### src/rtl/generic_pack.sv
// Shared types and defaults for the video-to-AXI4-Stream packer.
// Latency: n/a (types and constants only).
// Backpressure: n/a.
//
// Contents: default frame geometry and FIFO depth, the 26-bit FIFO entry
// (start-of-frame flag, end-of-line flag, 24-bit colour) and the FSM states.
package generic_pack;

    localparam int DEF_IMG_WIDTH  = 400;
    localparam int DEF_IMG_HEIGHT = 300;
    localparam int DEF_FIFO_DEPTH = 16;

    // One queued pixel; field order puts colour in the low 24 bits so the
    // colour slice maps straight onto tdata = {red, green, blue}.
    typedef struct packed {
        logic       sof;
        logic       eol;
        logic [7:0] red;
        logic [7:0] green;
        logic [7:0] blue;
    } pix_entry_t;

    localparam int PIX_ENTRY_W = $bits(pix_entry_t);

    // SYNC: discard input until a start-of-frame pixel shows up.
    // RUN:  queue every valid, in-range pixel.
    typedef enum logic {
        ST_SYNC = 1'b0,
        ST_RUN  = 1'b1
    } pack_state_t;

    // Frame geometry limits are compared against 16-bit coordinates.
    function automatic logic [15:0] coord_lim(input int v);
        return 16'(v);
    endfunction

endpackage

### src/rtl/vfp_axis_packer_if.sv
// AXI4-Stream video bus: 24-bit RGB beat with start-of-frame and end-of-line.
// Latency: n/a (wires only).
// Backpressure: beat transfers only when tvalid and tready are both high.
//
// Signals: tvalid/tdata/tuser/tlast driven by the master, tready by the slave.
interface vfp_axis_packer_if;

    logic        tvalid;
    logic        tready;
    logic [23:0] tdata;
    logic        tuser;
    logic        tlast;

    modport master (
        output tvalid,
        output tdata,
        output tuser,
        output tlast,
        input  tready
    );

    modport slave (
        input  tvalid,
        input  tdata,
        input  tuser,
        input  tlast,
        output tready
    );

endinterface

### src/rtl/vfp_sync_fifo.sv
// Single-clock FIFO with a registered (first-word-fall-through) output stage.
// Latency: entry written at edge N is presented on rd_dat_o after edge N+1.
// Backpressure: full_o blocks writes unless a read completes in the same cycle.
//
// Ports: clk/rst (async, active-high); wr_vld_i/wr_dat_i write side;
// full_o; empty_o (nothing presented on the read side); rd_dat_o/rd_rdy_i
// read side. Capacity is DEPTH entries counting the output register.
module vfp_sync_fifo
    import generic_pack::*;
#(
    parameter int WIDTH = PIX_ENTRY_W,
    parameter int DEPTH = DEF_FIFO_DEPTH
) (
    input  logic             clk,
    input  logic             rst,
    input  logic             wr_vld_i,
    input  logic [WIDTH-1:0] wr_dat_i,
    output logic             full_o,
    output logic             empty_o,
    output logic [WIDTH-1:0] rd_dat_o,
    input  logic             rd_rdy_i
);

    localparam int PW = (DEPTH > 1) ? $clog2(DEPTH) : 1;
    localparam int CW = PW + 1;
    localparam logic [CW-1:0] DEPTH_C = CW'(DEPTH);

    logic [WIDTH-1:0] mem_q [DEPTH];
    logic [PW-1:0]    wr_ptr_q;
    logic [PW-1:0]    rd_ptr_q;
    logic [CW-1:0]    mem_cnt_q;     // entries still in the RAM
    logic             out_vld_q;     // output register holds an entry
    logic [WIDTH-1:0] out_dat_q;

    logic rd_fire;
    logic wr_fire;
    logic load;

    // Occupancy counts the output register so "full" means DEPTH pixels
    // are waiting in total, not DEPTH in RAM plus one more on the bus.
    assign full_o   = (mem_cnt_q + CW'(out_vld_q)) == DEPTH_C;
    assign empty_o  = ~out_vld_q;
    assign rd_dat_o = out_dat_q;

    always_comb begin
        rd_fire = out_vld_q & rd_rdy_i;
        // A read in the same cycle frees a slot, so a full FIFO still
        // accepts the write and occupancy stays put.
        wr_fire = wr_vld_i & (~full_o | rd_fire);
        // Refill the output register only from entries already in RAM; a
        // same-cycle write is never bypassed straight to the output.
        load    = (mem_cnt_q != '0) & (~out_vld_q | rd_fire);
    end

    // RAM itself needs no reset: pointers and counters define validity.
    // When mem_cnt_q == DEPTH the FIFO is full with the output register
    // empty, so no write happens and the read/write slots never collide.
    always_ff @(posedge clk) begin
        if (wr_fire) begin
            mem_q[wr_ptr_q] <= wr_dat_i;
        end
    end

    always_ff @(posedge clk or posedge rst) begin
        if (rst) begin
            wr_ptr_q  <= '0;
            rd_ptr_q  <= '0;
            mem_cnt_q <= '0;
            out_vld_q <= 1'b0;
            out_dat_q <= '0;
        end else begin
            if (wr_fire) begin
                wr_ptr_q <= wr_ptr_q + PW'(1);
            end
            if (load) begin
                rd_ptr_q  <= rd_ptr_q + PW'(1);
                out_dat_q <= mem_q[rd_ptr_q];
                out_vld_q <= 1'b1;
            end else if (rd_fire) begin
                out_vld_q <= 1'b0;
            end
            case ({wr_fire, load})
                2'b10:   mem_cnt_q <= mem_cnt_q + CW'(1);
                2'b01:   mem_cnt_q <= mem_cnt_q - CW'(1);
                default: mem_cnt_q <= mem_cnt_q;
            endcase
        end
    end

endmodule

### src/rtl/vfp_axis_packer.sv
// Packs a free-running pixel strobe into an AXI4-Stream video bus with SOF/EOL.
// Latency: pixel written at edge N presents tvalid after edge N+1 (no bypass).
// Backpressure: none upstream; a full FIFO drops the pixel, pulses o_overflow, resyncs.
//
// Ports: clk, reset (async, active-high); i_valid, i_red/i_green/i_blue,
// i_x_coord/i_y_coord pixel input; m_axis (master) AXI4-Stream output with
// tuser = start of frame, tlast = end of line; o_overflow, o_coord_err and
// o_frame_done are one-cycle registered pulses.
module vfp_axis_packer
    import generic_pack::*;
#(
    parameter int IMG_WIDTH  = DEF_IMG_WIDTH,
    parameter int IMG_HEIGHT = DEF_IMG_HEIGHT,
    parameter int FIFO_DEPTH = DEF_FIFO_DEPTH
) (
    input  logic                     clk,
    input  logic                     reset,
    input  logic                     i_valid,
    input  logic [7:0]               i_red,
    input  logic [7:0]               i_green,
    input  logic [7:0]               i_blue,
    input  logic [15:0]              i_x_coord,
    input  logic [15:0]              i_y_coord,
    vfp_axis_packer_if.master        m_axis,
    output logic                     o_overflow,
    output logic                     o_coord_err,
    output logic                     o_frame_done
);

    localparam logic [15:0] X_LIM  = coord_lim(IMG_WIDTH);
    localparam logic [15:0] Y_LIM  = coord_lim(IMG_HEIGHT);
    localparam logic [15:0] X_LAST = coord_lim(IMG_WIDTH - 1);
    localparam logic [15:0] Y_LAST = coord_lim(IMG_HEIGHT - 1);

    pack_state_t state_q, state_d;
    logic        ovf_q, ovf_d;
    logic        cerr_q, cerr_d;
    logic        done_q, done_d;
    logic [15:0] line_q, line_d;
    logic [15:0] cur_line;

    logic        pix_in_range;
    logic        pix_sof;
    logic        pix_eol;
    logic        wr_try;
    logic        wr_vld;
    logic        rd_fire;
    logic        fifo_full;
    logic        fifo_empty;

    pix_entry_t             wr_ent;
    pix_entry_t             rd_ent;
    logic [PIX_ENTRY_W-1:0] rd_raw;

    // ------------------------------------------------------------------
    // Input classification
    // ------------------------------------------------------------------
    assign pix_in_range = (i_x_coord < X_LIM) && (i_y_coord < Y_LIM);
    assign pix_sof      = (i_x_coord == 16'd0) && (i_y_coord == 16'd0);
    assign pix_eol      = (i_x_coord == X_LAST);

    assign wr_ent = '{sof:   pix_sof,
                      eol:   pix_eol,
                      red:   i_red,
                      green: i_green,
                      blue:  i_blue};

    // ------------------------------------------------------------------
    // Queue
    // ------------------------------------------------------------------
    vfp_sync_fifo #(
        .WIDTH (PIX_ENTRY_W),
        .DEPTH (FIFO_DEPTH)
    ) u_fifo (
        .clk      (clk),
        .rst      (reset),
        .wr_vld_i (wr_vld),
        .wr_dat_i (wr_ent),
        .full_o   (fifo_full),
        .empty_o  (fifo_empty),
        .rd_dat_o (rd_raw),
        .rd_rdy_i (m_axis.tready)
    );

    assign rd_ent = rd_raw;

    // Output register is cleared by reset, so tdata/tuser/tlast read zero
    // while the FIFO is held in reset.
    assign m_axis.tvalid = ~fifo_empty;
    assign m_axis.tdata  = {rd_ent.red, rd_ent.green, rd_ent.blue};
    assign m_axis.tuser  = rd_ent.sof;
    assign m_axis.tlast  = rd_ent.eol;

    assign rd_fire = m_axis.tvalid & m_axis.tready;

    // ------------------------------------------------------------------
    // Sync FSM: state register
    // ------------------------------------------------------------------
    always_ff @(posedge clk or posedge reset) begin
        if (reset) begin
            state_q <= ST_SYNC;
            ovf_q   <= 1'b0;
            cerr_q  <= 1'b0;
            done_q  <= 1'b0;
            line_q  <= '0;
        end else begin
            state_q <= state_d;
            ovf_q   <= ovf_d;
            cerr_q  <= cerr_d;
            done_q  <= done_d;
            line_q  <= line_d;
        end
    end

    // ------------------------------------------------------------------
    // Sync FSM: next state and write control
    // ------------------------------------------------------------------
    always_comb begin
        state_d = state_q;
        wr_try  = 1'b0;
        wr_vld  = 1'b0;
        ovf_d   = 1'b0;
        cerr_d  = 1'b0;

        if (i_valid) begin
            if (!pix_in_range) begin
                // Out-of-range pixels never reach the FSM.
                cerr_d = 1'b1;
            end else begin
                case (state_q)
                    ST_SYNC: wr_try = pix_sof;
                    ST_RUN:  wr_try = 1'b1;
                    default: wr_try = 1'b0;
                endcase
            end
        end

        if (wr_try) begin
            if (fifo_full && !rd_fire) begin
                // The frame is now torn: drop it and wait for the next SOF.
                // Entries already queued still drain.
                ovf_d   = 1'b1;
                state_d = ST_SYNC;
            end else begin
                wr_vld  = 1'b1;
                state_d = ST_RUN;
            end
        end
    end

    // ------------------------------------------------------------------
    // Frame-done tracking on the output side
    // ------------------------------------------------------------------
    // FIFO entries carry no y coordinate, so the output side counts lines
    // itself: a SOF beat restarts at line 0, each EOL beat advances it.
    always_comb begin
        line_d   = line_q;
        done_d   = 1'b0;
        cur_line = rd_ent.sof ? 16'd0 : line_q;

        if (rd_fire) begin
            if (rd_ent.eol) begin
                line_d = cur_line + 16'd1;
                done_d = (cur_line == Y_LAST);
            end else begin
                line_d = cur_line;
            end
        end
    end

    assign o_overflow   = ovf_q;
    assign o_coord_err  = cerr_q;
    assign o_frame_done = done_q;

endmodule

### src/flat_wrapper.sv
// flat-port wrapper written by rule: the top's interface ports become plain ports
module vfp_axis_packer_flat import generic_pack::*;
#(
    parameter int IMG_WIDTH  = DEF_IMG_WIDTH,
    parameter int IMG_HEIGHT = DEF_IMG_HEIGHT,
    parameter int FIFO_DEPTH = DEF_FIFO_DEPTH
)
  (clk, reset, i_valid, i_red, i_green, i_blue, i_x_coord, i_y_coord, o_overflow, o_coord_err, o_frame_done, m_axis_tvalid, m_axis_tdata, m_axis_tuser, m_axis_tlast, m_axis_tready);
  vfp_axis_packer_if m_axis_i ();
  input  logic clk;
  input  logic reset;
  input  logic i_valid;
  input  logic [7:0] i_red;
  input  logic [7:0] i_green;
  input  logic [7:0] i_blue;
  input  logic [15:0] i_x_coord;
  input  logic [15:0] i_y_coord;
  output logic o_overflow;
  output logic o_coord_err;
  output logic o_frame_done;
  output wire logic [$bits(m_axis_i.tvalid)-1:0] m_axis_tvalid;
  output wire logic [$bits(m_axis_i.tdata)-1:0] m_axis_tdata;
  output wire logic [$bits(m_axis_i.tuser)-1:0] m_axis_tuser;
  output wire logic [$bits(m_axis_i.tlast)-1:0] m_axis_tlast;
  input wire logic [$bits(m_axis_i.tready)-1:0] m_axis_tready;
  assign m_axis_tvalid = m_axis_i.tvalid;
  assign m_axis_tdata = m_axis_i.tdata;
  assign m_axis_tuser = m_axis_i.tuser;
  assign m_axis_tlast = m_axis_i.tlast;
  assign m_axis_i.tready = m_axis_tready;
  vfp_axis_packer #(.IMG_WIDTH(IMG_WIDTH), .IMG_HEIGHT(IMG_HEIGHT), .FIFO_DEPTH(FIFO_DEPTH)) u_core (.clk(clk), .reset(reset), .i_valid(i_valid), .i_red(i_red), .i_green(i_green), .i_blue(i_blue), .i_x_coord(i_x_coord), .i_y_coord(i_y_coord), .m_axis(m_axis_i), .o_overflow(o_overflow), .o_coord_err(o_coord_err), .o_frame_done(o_frame_done));
endmodule
### config.mk
export PLATFORM = asap7
export DESIGN_NAME = vfp_axis_packer_flat
export DESIGN_NICKNAME = d
export VERILOG_FILES = /design/src/rtl/generic_pack.sv /design/src/rtl/vfp_axis_packer_if.sv /design/src/rtl/vfp_sync_fifo.sv /design/src/rtl/vfp_axis_packer.sv /design/src/flat_wrapper.sv
export SDC_FILE = /design/constraint.sdc
export NUM_CORES = 1
export LEC_CHECK = 0
export ABC_CLOCK_PERIOD_IN_PS = 750
export BUFFER_PORTS_ARGS = -buffer_cell BUFx2_ASAP7_75t_R
export CORE_UTILIZATION = 33
export CORNER = BC
export DETAILED_ROUTE_END_ITERATION = 10
export GPL_ROUTABILITY_DRIVEN = 1
export PLACE_DENSITY_LB_ADDON = 0.1
export SYNTH_ARGS = -nofsm -noshare
export SYNTH_HDL_FRONTEND = slang
export SYNTH_SLANG_ARGS = --single-unit
export TNS_END_PERCENT = 5
### constraint.sdc
# times in ps, capacitances in fF
create_clock -name clk -period 750 [get_ports clk]
set_clock_uncertainty 20 [all_clocks]
set_input_delay 0 -clock clk [delete_from_list [all_inputs] [get_ports clk]]
set_output_delay 0 -clock clk [all_outputs]
set_load 1 [all_outputs]
Word level (Yosys, flattened, before mapping)

Memories as Yosys holds them, arrays and structs flattened. A register that Yosys moved wholly into a read port is not among the register bits.
Index checks and enable logic that the tools add are counted.

Bitwise operators: 8
Magnitude comparators: 2
Reductions and logical operators: 9
Eq/ne operators: 5
Mux-type cells: 18
$add $sub $neg: 6

Operators with widths:

| kind                                                                   | count |
|---|---|
| 16-bit by 9-bit equality test with 1-bit output, second input constant | 2 |
| 16-bit zero test                                                       | 2 |
| 16-bit by 9-bit < comparator with 1-bit output, second input constant  | 2 |
| 16-bit two-way mux                                                     | 2 |
| 16-bit by 1-bit adder with 16-bit output, second input constant        | 1 |
| 1-bit two-way mux                                                      | 14 |
| 5-bit one-hot mux with 2 select lines                                  | 1 |
| 4-bit by 1-bit adder with 4-bit output, second input constant          | 2 |
| 5-bit by 1-bit adder with 5-bit output                                 | 1 |
| 5-bit by 1-bit adder with 5-bit output, second input constant          | 1 |
| 5-bit equality test, second input constant                             | 1 |
| 5-bit nonzero test                                                     | 1 |
| 5-bit by 1-bit subtractor with 5-bit output, second input constant     | 1 |
| 2-bit nonzero test                                                     | 2 |
| 1-bit bitwise AND                                                      | 3 |
| 1-bit logical AND                                                      | 3 |
| 1-bit inverter                                                         | 3 |
| 2-bit by 1-bit equality test with 1-bit output, second input constant  | 1 |
| 2-bit equality test, second input constant                             | 1 |
| 1-bit bitwise OR                                                       | 2 |
| 1-bit one-hot mux with 2 select lines                                  | 1 |
| 1-bit zero test                                                        | 1 |

Register bits: 34
Output and inout bits: 30
Memory bits (writable): 416
Memories kept: 1

Memories:

| memory              | words | width | read ports | clocked after memory_dff | write ports | line                | text |
|---|---|---|---|---|---|---|---|
| u_core.u_fifo.mem_q | 16    | 26    | 1          | 1                        | 1           | vfp_sync_fifo.sv:28 | `logic [WIDTH-1:0] mem_q [DEPTH];` |

Longest topological paths before layout

Gate-level depths: netlist (run 1).

Depth after elaboration: 9
Gate-level depth with buffers: 15
Gate-level depth less buffers: 13

Modules after synthesis

Synthesis (run 1) repeated with hierarchy kept, for this count alone.

Cells, all modules: 2,430
Area, all modules: 329.654 sq um

Modules (own cells, without submodules):

| module          | sequential area each (sq um) | area an instance (sq um) | cells each | instances |
|---|---|---|---|---|
| vfp_sync_fifo   | 136.469                      | 311.021                  | 2,289      | 1 |
| vfp_axis_packer | 7.582                        | 18.633                   | 141        | 1 |

Worst setup path after synthesis (run 1)

Ideal clock, no wire load.

Path type: reg2reg
Start: register u_core.u_fifo.mem_cnt_q[2]
End: register u_core.u_fifo.mem_cnt_q[2]
Library setup time: 14.9 ps
Setup slack: 377.3 ps
Arrival: 337.8 ps
Path buffers: 3
Period minus slack after synthesis: 372.7 ps
Cell stages (with the launch flop): 15
Cell sequence: DFFASRHQNx1 BUFx2 AND4x1 AND2x2 NOR2x1 BUFx2 BUFx2 AND2x2 FAx1 INVx1 FAx1 INVx1 OR3x1 AO21x1 AND4x1

Longest elaborated chain between the ends: 8
Elaborated cells between the ends (all ways): 16
Those cells by class: add/sub: 3; eq/ne: 3; mux: 3; bitwise: 4; reduce/logical: 3

RTL lines:

| item                                                                                  | line                   | text |
|---|---|---|
| start: declaration                                                                    | vfp_sync_fifo.sv:31    | `logic [CW-1:0] mem_cnt_q;` |
| start signal: assignment                                                              | vfp_sync_fifo.sv:83    | `2'b10: mem_cnt_q <= mem_cnt_q + CW'(1);` |
| start signal: assignment                                                              | vfp_sync_fifo.sv:84    | `2'b01: mem_cnt_q <= mem_cnt_q - CW'(1);` |
| start signal: assignment                                                              | vfp_sync_fifo.sv:85    | `default: mem_cnt_q <= mem_cnt_q;` |
| 5-bit by 1-bit adder with 5-bit output                                                | vfp_sync_fifo.sv:41    | `assign full_o = (mem_cnt_q + CW'(out_vld_q)) == DEPTH_C;` |
| 5-bit equality test                                                                   | vfp_sync_fifo.sv:41    |  |
| 1-bit logical AND                                                                     | vfp_axis_packer.sv:139 | `if (fifo_full && !rd_fire) begin` |
| 1-bit two-way mux                                                                     | vfp_axis_packer.sv:139 |  |
| 1-bit two-way mux                                                                     | vfp_axis_packer.sv:138 | `if (wr_try) begin` |
| 1-bit bitwise AND                                                                     | vfp_sync_fifo.sv:49    | `wr_fire = wr_vld_i & (~full_o \| rd_fire);` |
| 2-bit by 1-bit equality test with 1-bit output or 2-bit equality test (tied branches) | vfp_sync_fifo.sv:82    | `case ({wr_fire, load})` |
| 5-bit one-hot mux with 2 select lines or 2-bit nonzero test (tied branches)           | n/a                    |  |

Several ways; a longest one is shown, not always the timed one.
A chain may end at the register's enable or synchronous reset.

Worst setup path in the final report (run 1)

Start: register u_core.u_fifo.mem_cnt_q[2]
End: register u_core.u_fifo.mem_cnt_q[3]

The elaborated chain is that of the path after synthesis.

==> flow_summary_export.csv, run 1 <==
group,metric,value,unit
pwr,power_frac_comb,40.3,%
finish,area_growth,7.714,%
route,top_layer_used,"M5",
yosys,synthXorXnorAreaFrac,0.7214,%
die,fp-row-count,121,
die,design.core.area,0.001071,mm^2
worst_setup_path,worstPathRequired,800,ps
worst_setup_path,r2r_start,"u_core.u_fifo.mem_cnt_q[2]$_DFFE_PP0P_",
clocking,insertion_delay,80,ps
timing,fin_crit_sh,64.18,%
die,ios,90,
die,dieArea,0.001213,mm^2
route,post_drt_wl_per_cell,3.235,um
worst_setup_path,end_kind,"register",
yosys,synth.top_cell.area_share,34.10,%
worst_setup_path,cp_cell_sequence,"AND4x1 > AND3x1 > OR2x2 > NOR3x2 > NAND2x1 > AND2x2 > FAx1 > INVx1 > FAx1 > OR5x1 > OA21x2 > AO221x1",
grt,gr-total-overflow,0,
worst_setup_path,critPathMostFrequentCell,"FAx1",
worst_hold_path,hold_class,"input port to register",
timing,max_freq,2.077,GHz
placed_design,place_congestion,0.5451,
yosys,ys_dominant_reg_cell,"DFFHQNx1",
yosys,yosys-top-cells-area,"DFFHQNx1, OA21x2, OR4x1, OA211x2, DFFASRHQNx1",
route,wl_m4,755,um
worst_setup_path,critical_path.endpoint,"u_core.u_fifo.mem_cnt_q[3]$_DFFE_PP0P_",
route,wl_m2,4715,um
finish,final_nets,3110,
status,status,"completed",
worst_setup_path,max_stage_delay,77,ps
yosys,avgSynthCellArea,0.1225,um^2
clocking,clkTransAtPathRegs,16,ps
finish,fin_cells,3372,
route,wl_m3,5225,um
timing,rsz0062_at_grt,"no",
timing,slew_headroom,15.79,%
placed_design,dp.cells,3073,
worst_setup_path,worst-setup-path-type,"register to register",
finish,fin_area,383.1,um^2
placed_design,dpl_cell_area,351.8,um^2
clocking,htreeDepth,1,
clocking,cts_tree,"done",
finish,fin_util,35.78,%
worst_setup_path,startpoint_type,"register",
yosys,ys_seq_area_share,40.50,%
timing,hold_viol_final,0,
route,vias_per_cell,8.327,
route,wirelength,10910,um
yosys,synth-compound-area-share,20.81,%
yosys,syn_inst,2903,
pwr,p_seq_share,32.8,%
clocking,cts_buffers,27,
pwr,switching_power,0.001041,W
yosys,ys_ff_latch,476,
placed_design,io_buffers,89,
yosys,synthesis.area,355.7,um^2
yosys,synth_comb_area_leader,"simple AND/OR/NAND/NOR gates",
worst_setup_path,r2r_end,"u_core.u_fifo.mem_cnt_q[3]$_DFFE_PP0P_",
timing,setup_viol_count_final,0,
grt,grt_max_degree,116,
pwr,p_leak,260.5,nW
pwr,p_total,0.003177,W
die,die_x,34.83,um
grt,grt_pass1_wl,15500,um
worst_setup_path,ff2ff_path_depth,12,
timing,worst_pin_slew,269.5,ps
yosys,synth_cell_type_count,34,
clocking,cts.sink_count,476,
die,dieHeight,34.83,um
route,first_pass_iters,4,
yosys,yosysWarnings,1,
route,drc,0,
worst_setup_path,worstPathArrival,531,ps
worst_setup_path,crit_fanout,77,
grt,grtUsageTotal,10.30,%
timing,finalSetupTns,0,ps
clocking,root_buffer,"BUFx8",
yosys,synth_top_cell_by_area,"DFFHQNx1",
yosys,synth-simple-area-share,25.22,%
die,start_util,33.22,%
pwr,cellPowerDensity,8293,mW/mm^2
job,maxCapViolCount,0,
yosys,synthAdderAreaFrac,0.1148,%
pwr,internal_power,0.002136,W
finish,num-fill-cells,5211,
worst_setup_path,cpMaxStageDelayCell,"NOR3x2",
route,postRouteAntennaNets,0,
route,drt_iter0_drc,669,
pwr,ir_worst_vdd,0.004901,V
finish,drive_above_1_share,35.19,%
pwr,netSwitchingFraction,32.75,%
yosys,synth-async-reset-ratio,12.61,%
placed_design,dp_hpwl,5525,um
worst_setup_path,r2r_slack,269,ps
route,vias,28080,
worst_setup_path,startpoint,"u_core.u_fifo.mem_cnt_q[2]$_DFFE_PP0P_",
grt,grt_pass1_vias,24770,
timing,drv_slew,0,
clocking,clockBufferDepth,3,
pwr,clock_power_share,27.0,%
timing,post-route-min-period,481.4,ps
finish,num_antenna_cells,0,
-- layer usage --
| metal | vias up | global-route usage [%] |
|---|---|---|
| M7 | - | 0 |
| M6 | 0 | 0 |
| M5 | 0 | 1.354 |
| M4 | 138 | 1.794 |
| M3 | 1473 | 20.92 |
| M2 | 16220 | 25.95 |
| M1 | 10250 | - |
-- metrics by stage --
stage | hold slack [ps] | worst slack [ps]
2_1_floorplan | -24.34 | 377.3
3_3_place_gp | -4.895 | 288.0
3_5_place_dp | -4.821 | 279.7
4_1_cts | 0.8858 | 266.4
5_1_grt | 3.861 | 251.6
6_report | 6.697 | 268.6
-- Yosys cell counts (all sizes together), types with 4 or more instances --
cell,number
INV,470
NAND2,228
OR2,7
NOR2,21
DFFHQN,416
OA211,209
AND4,75
AO31,4
OR3,147
AND3,59
BUF,302
AND2,10
AO21,62
DFFASRHQN,60
OA21,400
OAI21,10
XNOR2,15
OR5,6
OR4,384
-- critical path: cells and delay by family, from the launching register on --
family	cells	cell delay, ps
buffers and inverters	1	16
flip-flops	1	60
AO/OA/AOI/OAI	2	42
AND/OR/NAND/NOR	7	273
adder cells (fa/ha/maj)	2	47
-- worst min path at each step --
stage / startpoint / end / cells after the start
floorplan: m_axis_tready / u_core.u_fifo.out_vld_q$_DFFE_PP0P_ / 1
global placement: m_axis_tready / u_core.u_fifo.out_vld_q$_DFFE_PP0P_ / 2
detailed placement: m_axis_tready / u_core.u_fifo.out_vld_q$_DFFE_PP0P_ / 2
CTS: i_blue[6] / u_core.u_fifo.mem_q[14][6]$_DFFE_PP_ / 8
global route: i_green[4] / u_core.u_fifo.mem_q[5][12]$_DFFE_PP_ / 8
finish: i_green[2] / u_core.u_fifo.mem_q[7][10]$_DFFE_PP_ / 8
-- state kept, by name, indices dropped and copies added (netlist names) --
register,count
u_core.u_fifo.mem_q,416
u_core.u_fifo.rd_dat_o,26
u_core.line_q,16
u_core.u_fifo.mem_cnt_q,5
u_core.u_fifo.rd_ptr_q,4
u_core.u_fifo.wr_ptr_q,4
u_core.o_coord_err,1
u_core.o_frame_done,1
u_core.o_overflow,1
u_core.state_q,1
u_core.u_fifo.out_vld_q,1
-- cells by family (layout without fill, tap and decap cells) --
logic type | count (synthesis) | count (layout)
adder cells (fa/ha/maj) | 2 | 2
buffers and inverters | 772 | 879
AO/OA/AOI/OAI | 693 | 693
XOR/XNOR | 16 | 16
flip-flops | 476 | 476
AND/OR/NAND/NOR | 943 | 943
other | 1 | 60
-- layout by cell type, fill, tap and decap left out, drive strengths merged, types with 2 or more instances in the layout --
cell type	instances
AND2	10
AND3	59
AND4	75
AND5	3
AO21	62
AO22	2
AO221	2
AO31	4
AO32	2
BUF	403
DFFASRHQN	60
DFFHQN	416
FA	2
INV	476
NAND2	228
NOR2	21
NOR3	3
OA21	400
OA211	209
OAI21	10
OR2	7
OR3	147
OR4	384
OR5	6
TIEHI	60
XNOR2	15
-- final cells by class --
cell class / count / area [um^2] / area share, %
clock buffer: 44 / 12.60 / 3.288
inverter: 470 / 20.60 / 5.377
tie: 60 / 2.624 / 0.6850
clock inverter: 6 / 0.5395 / 0.1408
tap: 303 / 8.835 / 2.306
timing repair buffer: 359 / 27.00 / 7.048
multi-input combinational: 1654 / 166.9 / 43.56
sequential: 476 / 144.1 / 37.60
-- what timing repair did --
| item | in CTS | in global routing |
|---|---|---|
| resized for setup | 0 | 0 |
| hold buffers | 249 | 0 |
| endpoints found under the hold margin | 528 | 0 |
| setup buffers | 0 | 0 |
-- power by group through the flow --
stage / logic (W) / registers, W / clock network [W]
after floorplan: 0.00102 / 0.00106 / 0
after global routing: 0.00133 / 0.00104 / 0.000893
after detailed placement: 0.00123 / 0.00107 / 0
after CTS: 0.00125 / 0.00104 / 0.000867
final: 0.00128 / 0.00104 / 0.000858
after global placement: 0.00123 / 0.00107 / 0
No activity file was read; power rests on OpenSTA's default activity.
==> inputs of run 2 (changes only) <==
--- a/config.mk
+++ b/config.mk
@@ -5,7 +5,8 @@
 export SDC_FILE = /design/constraint.sdc
 export NUM_CORES = 1
 export LEC_CHECK = 0
-export ABC_CLOCK_PERIOD_IN_PS = 750
+export ABC_AREA = 1
+export ABC_CLOCK_PERIOD_IN_PS = 415
 export BUFFER_PORTS_ARGS = -buffer_cell BUFx2_ASAP7_75t_R
 export CORE_UTILIZATION = 33
 export CORNER = BC
==> constraint.sdc (replaced) <==
# times in ps, capacitances in fF
create_clock -name clk -period 415 [get_ports clk]
set_clock_uncertainty 20 [all_clocks]
set_input_delay 0 -clock clk [delete_from_list [all_inputs] [get_ports clk]]
set_output_delay 0 -clock clk [all_outputs]
set_load 1 [all_outputs]
==> run 2 against run 1 <==
Compared with the run above: worst hold slack better by 1.4 ps; first-iteration DRC count is 32% lower; register-to-register slack worse by 230 ps; synthesized cell count is 6.9% higher; total power is 65% higher; fmax is 30% higher; wire length is 5.0% higher; combinational power is 48% higher; flip-flop and latch count stayed put; setup slack worse by 230 ps; clock power is 69% higher; sequential power is 82% higher; critical path type unchanged.
==> flow_summary_export.csv, run 2 <==
group,metric,value,unit
status,status,"completed",
grt,grtUsageTotal,9.938,%
route,wl_m2,4886,um
finish,drive_above_1_share,19.91,%
die,design.core.area,0.001215,mm^2
yosys,yosysMostFrequentCell,"INVx1",
finish,layout_commonest_cell,"INVx1",
die,die_x,36.91,um
die,dieHeight,36.91,um
clocking,cts_buffers,29,
yosys,synth.top_cell.area_share,30.16,%
finish,layout_common_cells,"INVx1, OAI21x1, DFFHQNx1",
yosys,ys_ff_latch,476,
finish,largest-register,"u_core.u_fifo.mem_q",
clocking,clockBufferDepth,3,
worst_setup_path,ff2ff_path_depth,13,
grt,grt_pass1_vias,26490,
finish,num-fill-cells,5864,
route,post_drt_wl_per_cell,3.051,um
die,fp-row-count,129,
placed_design,io_buffers,89,
route,vias,28860,
timing,hold_viol_final,0,
placed_design,dp.cells,3391,
worst_setup_path,worstPathRequired,470,ps
yosys,synth_top_cell_by_area,"DFFHQNx1",
finish,final_nets,3469,
pwr,cellPowerDensity,11760,mW/mm^2
yosys,ys_seq_area_share,35.81,%
yosys,yosysWarnings,1,
yosys,synth-async-reset-ratio,12.61,%
route,drt_iter0_drc,453,
route,postRouteAntennaNets,0,
pwr,internal_power,0.003330,W
timing,fin_hold_ws,8.143,ps
pwr,switching_power,0.001904,W
clocking,cts_tree,"done",
pwr,ir_worst_vdd,0.005801,V
worst_setup_path,r2r_slack,43,ps
worst_setup_path,crit_fanout,19,
worst_setup_path,startpoint,"u_core.u_fifo.mem_cnt_q[3]$_DFFE_PP0P_",
clocking,insertion_delay,82,ps
timing,finalSetupTns,0,ps
clocking,cts_resized,0,
worst_hold_path,whs_path_depth,8,
clocking,root_buffer,"BUFx8",
timing,worst_pin_slew,213.1,ps
clocking,cts.sink_count,476,
route,wl_m3,5800,um
timing,fin_crit_sh,89.57,%
die,start_util,33.11,%
worst_setup_path,end_kind,"register",
yosys,syn_inst,3102,
die,ios,90,
pwr,p_leak,270.7,nW
worst_setup_path,r2r_start,"u_core.u_fifo.mem_cnt_q[3]$_DFFE_PP0P_",
timing,setup_viol_count_final,0,
finish,area_growth,10.66,%
route,vias_per_cell,7.689,
grt,grt_pass1_wl,16550,um
job,maxCapViolCount,0,
finish,fin_cells,3753,
route,first_pass_iters,4,
grt,grt_max_degree,80,
timing,rsz0062_at_grt,"no",
yosys,ys_dominant_reg_cell,"DFFHQNx1",
route,wl_m4,597,um
finish,num_antenna_cells,0,
pwr,netSwitchingFraction,36.38,%
timing,drv_slew,0,
placed_design,place_congestion,0.5395,
clocking,htreeDepth,1,
timing,max_freq,2.690,GHz
worst_hold_path,hold_class,"input port to register",
worst_setup_path,worstPathArrival,427,ps
timing,slew_headroom,33.42,%
clocking,clkTransAtPathRegs,14,ps
route,wirelength,11450,um
yosys,synthesis.area,402.3,um^2
worst_hold_path,hp-start,"i_green[1]",
yosys,yosys-top-cells-area,"DFFHQNx1, OAI21x1, NAND3x1, NAND2x1, INVx1",
timing,post-route-min-period,371.7,ps
pwr,p_seq_share,36.1,%
yosys,synth_cell_type_count,39,
yosys,avgSynthCellArea,0.1297,um^2
pwr,clock_power_share,27.7,%
die,dieArea,0.001363,mm^2
placed_design,dp_hpwl,6619,um
finish,fin_util,36.64,%
worst_setup_path,startpoint_type,"register",
worst_setup_path,worst-setup-path-type,"register to register",
grt,gr-total-overflow,0,
route,drc,0,
yosys,synth_commonest_cells,"INVx1, OAI21x1, DFFHQNx1, NAND2x1, NAND3x1",
route,top_layer_used,"M5",
pwr,power_frac_comb,36.2,%
finish,largest_reg_flops,416,
run 2: changes by cell type in the layout (fill, tap and decap cells not counted), moves of 47 or more:
cell	before	now
BUFx2	340	400
INVx1	467	535
NAND3x1	0	319
BUFx3	13	72
OA21x2	400	48
OR3x1	144	1
OA211x2	209	1
AO21x1	44	188
AOI21x1	1	48
OAI21x1	10	507
AO221x1	2	102
OR4x1	384	2
AND4x1	75	6
NAND2x1	228	367
run 2: worst max-delay path: stages (launching register included):
cell and delay (ps):
DFFASRHQNx1 50, INVx1 20, NAND2x1 11, OR4x1 25, AND2x2 20, NAND3x1 14
BUFx2 16, BUFx6f 19, NOR3x2 31, BUFx3 52, NAND3x1 18, BUFx2 19
NAND2x1 6, BUFx2 14
run 2: routing by layer:
metal / track usage [%] / vias to the layer above
M1: - / 10620
M2: 24.29 / 16930
M3: 21.45 / 1159
M4: 1.072 / 145
M5: 1.069 / 0
M6: 0 / 0
M7: 0 / -
run 2: path summary, 6_finish.rpt:
kind | to
max in group asynchronous | u_core.u_fifo.rd_dat_o[6]$_DFFE_PP0P_
worst min register to register | u_core.line_q[3]$_DFFE_PP0P_
worst max register to register | u_core.u_fifo.mem_q[10][12]$_DFFE_PP_
worst max-delay path | u_core.u_fifo.mem_q[10][12]$_DFFE_PP_
worst min-delay path | u_core.u_fifo.mem_q[10][9]$_DFFE_PP_
min in group asynchronous | u_core.u_fifo.rd_dat_o[4]$_DFFE_PP0P_
run 2: kinds of logic after synthesis:
group / Yosys count / share of synthesized area, %
xor+xnor: 20 / 0.7974
other cells: 1 / 0.01087
simple gates: 807 / 23.81
compound gates: 950 / 27.56
fa+ha+maj: 2 / 0.1015
flops: 476 / 35.81
buf+inv: 846 / 11.91
run 2: what timing repair did:
action / in CTS / in global routing
setup buffers: 0 / 0
hold buffers: 308 / 0
endpoints found under the hold margin: 509 / 0
run 2: stage by stage:
stage,instance area [um^2],power [W],worst slack [ps]
after global placement,410.7,0.003804,70.76
after CTS,445.1,0.005271,54.87
after detailed placement,410.7,0.003796,73.68
final,445.1,0.005234,43.30
after global routing,445.1,0.005402,32.73
after floorplan,404.8,0.003397,88.36
run 2: power groups by stage:
stage / Combinational [W] / Clock (W) / Sequential, W
final: 0.00189 / 0.00145 / 0.00189
after global routing: 0.00199 / 0.00152 / 0.00189
after CTS: 0.00191 / 0.00147 / 0.00189
after detailed placement: 0.00185 / 0 / 0.00195
after global placement: 0.00186 / 0 / 0.00195
after floorplan: 0.00148 / 0 / 0.00192
run 2: area by class of cell:
type                       instances  area (um^2)  share of cell area [%]
clock inverter                    11       0.9040                  0.2031
inverter                         548        24.23                   5.444
multi-input combinational       1779        210.9                   47.38
sequential                       476        144.1                   32.36
timing repair buffer             513        41.95                   9.423
tap                              323        9.419                   2.116
clock buffer                      43        11.04                   2.479
tie                               60        2.624                  0.5896
==> inputs of run 3 (changes only) <==
--- a/config.mk
+++ b/config.mk
@@ -6,7 +6,7 @@
 export NUM_CORES = 1
 export LEC_CHECK = 0
 export ABC_AREA = 1
-export ABC_CLOCK_PERIOD_IN_PS = 415
+export ABC_CLOCK_PERIOD_IN_PS = 430
 export BUFFER_PORTS_ARGS = -buffer_cell BUFx2_ASAP7_75t_R
 export CORE_UTILIZATION = 33
 export CORNER = BC
==> constraint.sdc (replaced) <==
# times in ps, capacitances in fF
create_clock -name clk -period 430 [get_ports clk]
set_clock_uncertainty 20 [all_clocks]
set_input_delay 0 -clock clk [delete_from_list [all_inputs] [get_ports clk]]
set_output_delay 0 -clock clk [all_outputs]
set_load 1 [all_outputs]
==> run 3 against run 2 <==
Compared with the run above: register-to-register slack got worse by 8 ps; critical path depth did not move; flip-flop and latch count did not move; non-clock buffer count fell by 8; fmax fell by 5.9%; sequential share of layout area barely moved; wire length fell by 1.1%.
==> flow_summary_export.csv, run 3 (synthesized netlist as in run 2, its figures left out) <==
group,metric,value,unit
timing,rsz0062_at_grt,"no",
timing,finalSetupTns,0,ps
grt,m4_usage,1.314,%
clocking,root_buffer,"BUFx8",
worst_setup_path,worst-setup-path-type,"register to register",
placed_design,place_congestion,0.5475,
worst_setup_path,ff2ff_path_depth,13,
die,fp-row-count,129,
timing,slew_headroom,31.40,%
route,first_pass_iters,6,
die,dieArea,0.001363,mm^2
timing,drv_slew,0,
die,die_x,36.91,um
timing,max_freq,2.532,GHz
finish,layout_commonest_cell,"INVx1",
die,start_util,33.11,%
pwr,ir_worst_vdd,0.009471,V
route,vias_per_cell,7.722,
worst_setup_path,crit_fanout,32,
grt,grt_max_degree,105,
pwr,cellPowerDensity,11430,mW/mm^2
route,vias,28910,
worst_setup_path,worstPathArrival,450,ps
job,maxCapViolCount,0,
route,drt_iter0_drc,548,
finish,fin_area,444.6,um^2
route,post_drt_wl_per_cell,3.027,um
clocking,cts.sink_count,476,
worst_hold_path,hold_class,"input port to register",
clocking,htreeDepth,1,
grt,gr-total-overflow,0,
pwr,p_leak,269.1,nW
clocking,clkTransAtPathRegs,15,ps
grt,grt_pass1_vias,26430,
status,status,"completed",
worst_setup_path,end_kind,"register",
clocking,insertion_delay,83,ps
finish,largest-register,"u_core.u_fifo.mem_q",
grt,grtUsageTotal,9.882,%
finish,area_growth,10.51,%
route,postRouteAntennaNets,0,
die,design.core.area,0.001215,mm^2
finish,drive_above_1_share,19.68,%
grt,grt_busiest_layer,"M2",
clocking,cts_buffers,28,
die,ios,90,
placed_design,dpl_cell_area,409.6,um^2
route,drc,0,
timing,hold_viol_final,0,
grt,grtUsagem2,24.53,%
grt,grt_pass1_wl,16540,um
route,wirelength,11330,um
finish,largest_reg_flops,416,
worst_hold_path,whs_path_depth,8,
worst_setup_path,startpoint_type,"register",
finish,fin_util,36.59,%
die,dieHeight,36.91,um
timing,setup_viol_count_final,0,
finish,final_nets,3460,
clocking,cts_tree,"done",
timing,post-route-min-period,395.0,ps
timing,worst_pin_slew,219.5,ps
finish,layout_common_cells,"INVx1, OAI21x1, DFFHQNx1",
pwr,p_total,0.005080,W
placed_design,io_buffers,89,
timing,fin_crit_sh,91.86,%
placed_design,dp_hpwl,6566,um
clocking,clockBufferDepth,3,
finish,num_antenna_cells,0,
clocking,cts_resized,0,
grt,gr-usage-m3,20.87,%
worst_setup_path,worstPathRequired,485,ps
==> run 3: per-layer routing <==
layer	wire, um	part of all wire, %
M5	154	1.4
M2	4864	43
M7	0	0
M3	5630	50
M4	679	6.0
M6	0	0
==> run 3: cell type report <==
cell class / instances / area (um^2)
clock buffers: 44 / 11.46
clock inverters: 8 / 0.8602
fillers: 5891 / 770.5
inverters: 548 / 24.23
multi-input cells: 1779 / 210.9
flip-flops and latches: 476 / 144.1
well taps: 323 / 9.419
tie cells: 60 / 2.624
repair buffers: 505 / 40.98
==> run 3: path summary, 6_finish.rpt <==
| kind | to | slack [ps] | startpoint |
|---|---|---|---|
| setup reg to reg | u_core.u_fifo.mem_q[11][20]$_DFFE_PP_ | 35 | u_core.u_fifo.mem_cnt_q[3]$_DFFE_PP0P_ |
| min in group asynchronous | u_core.u_fifo.rd_dat_o[8]$_DFFE_PP0P_ | 17 | reset |
| hold reg to reg | u_core.line_q[3]$_DFFE_PP0P_ | 20 | u_core.line_q[3]$_DFFE_PP0P_ |
| setup / recovery | u_core.u_fifo.mem_q[11][20]$_DFFE_PP_ | 35 | u_core.u_fifo.mem_cnt_q[3]$_DFFE_PP0P_ |
| max in group asynchronous | u_core.u_fifo.rd_dat_o[9]$_DFFE_PP0P_ | 299 | reset |
| hold / removal | u_core.u_fifo.mem_q[12][9]$_DFFE_PP_ | 8 | i_green[1] |
==> run 3: power by group <==
part           internal, W  total [W]  switching, W
registers          0.00175    0.00183     0.0000813
clock network     0.000762    0.00142      0.000657
logic             0.000742    0.00183       0.00109
total              0.00325    0.00508       0.00183
==> run 3: stage by stage <==
step	std cells	hold slack (ps)	worst slack, ps
finish	3743	7.915	35.00
global route	3743	5.240	24.78
CTS	3743	0.4568	53.90
detailed placement	3381	-3.986	78.49
global placement	3381	-3.608	78.26
floorplan	3161	-20.46	103.4
==> run 3: timing repair <==
item,CTS,global route
hold endpoints to repair,496,0
setup buffers,0,0
hold buffers,310,0
==> run 3: worst max-delay path, cell delays in order, from the launching register on <==
cell         delay, ps
DFFASRHQNx1         51
INVx1               20
NAND2x1             11
OR4x1               25
AND2x2              20
NAND3x1             14
BUFx2               15
BUFx3               25
NOR3x2              52
BUFx6f              43
NAND3x1             20
BUFx2               20
NAND2x1              6
BUFx2               13
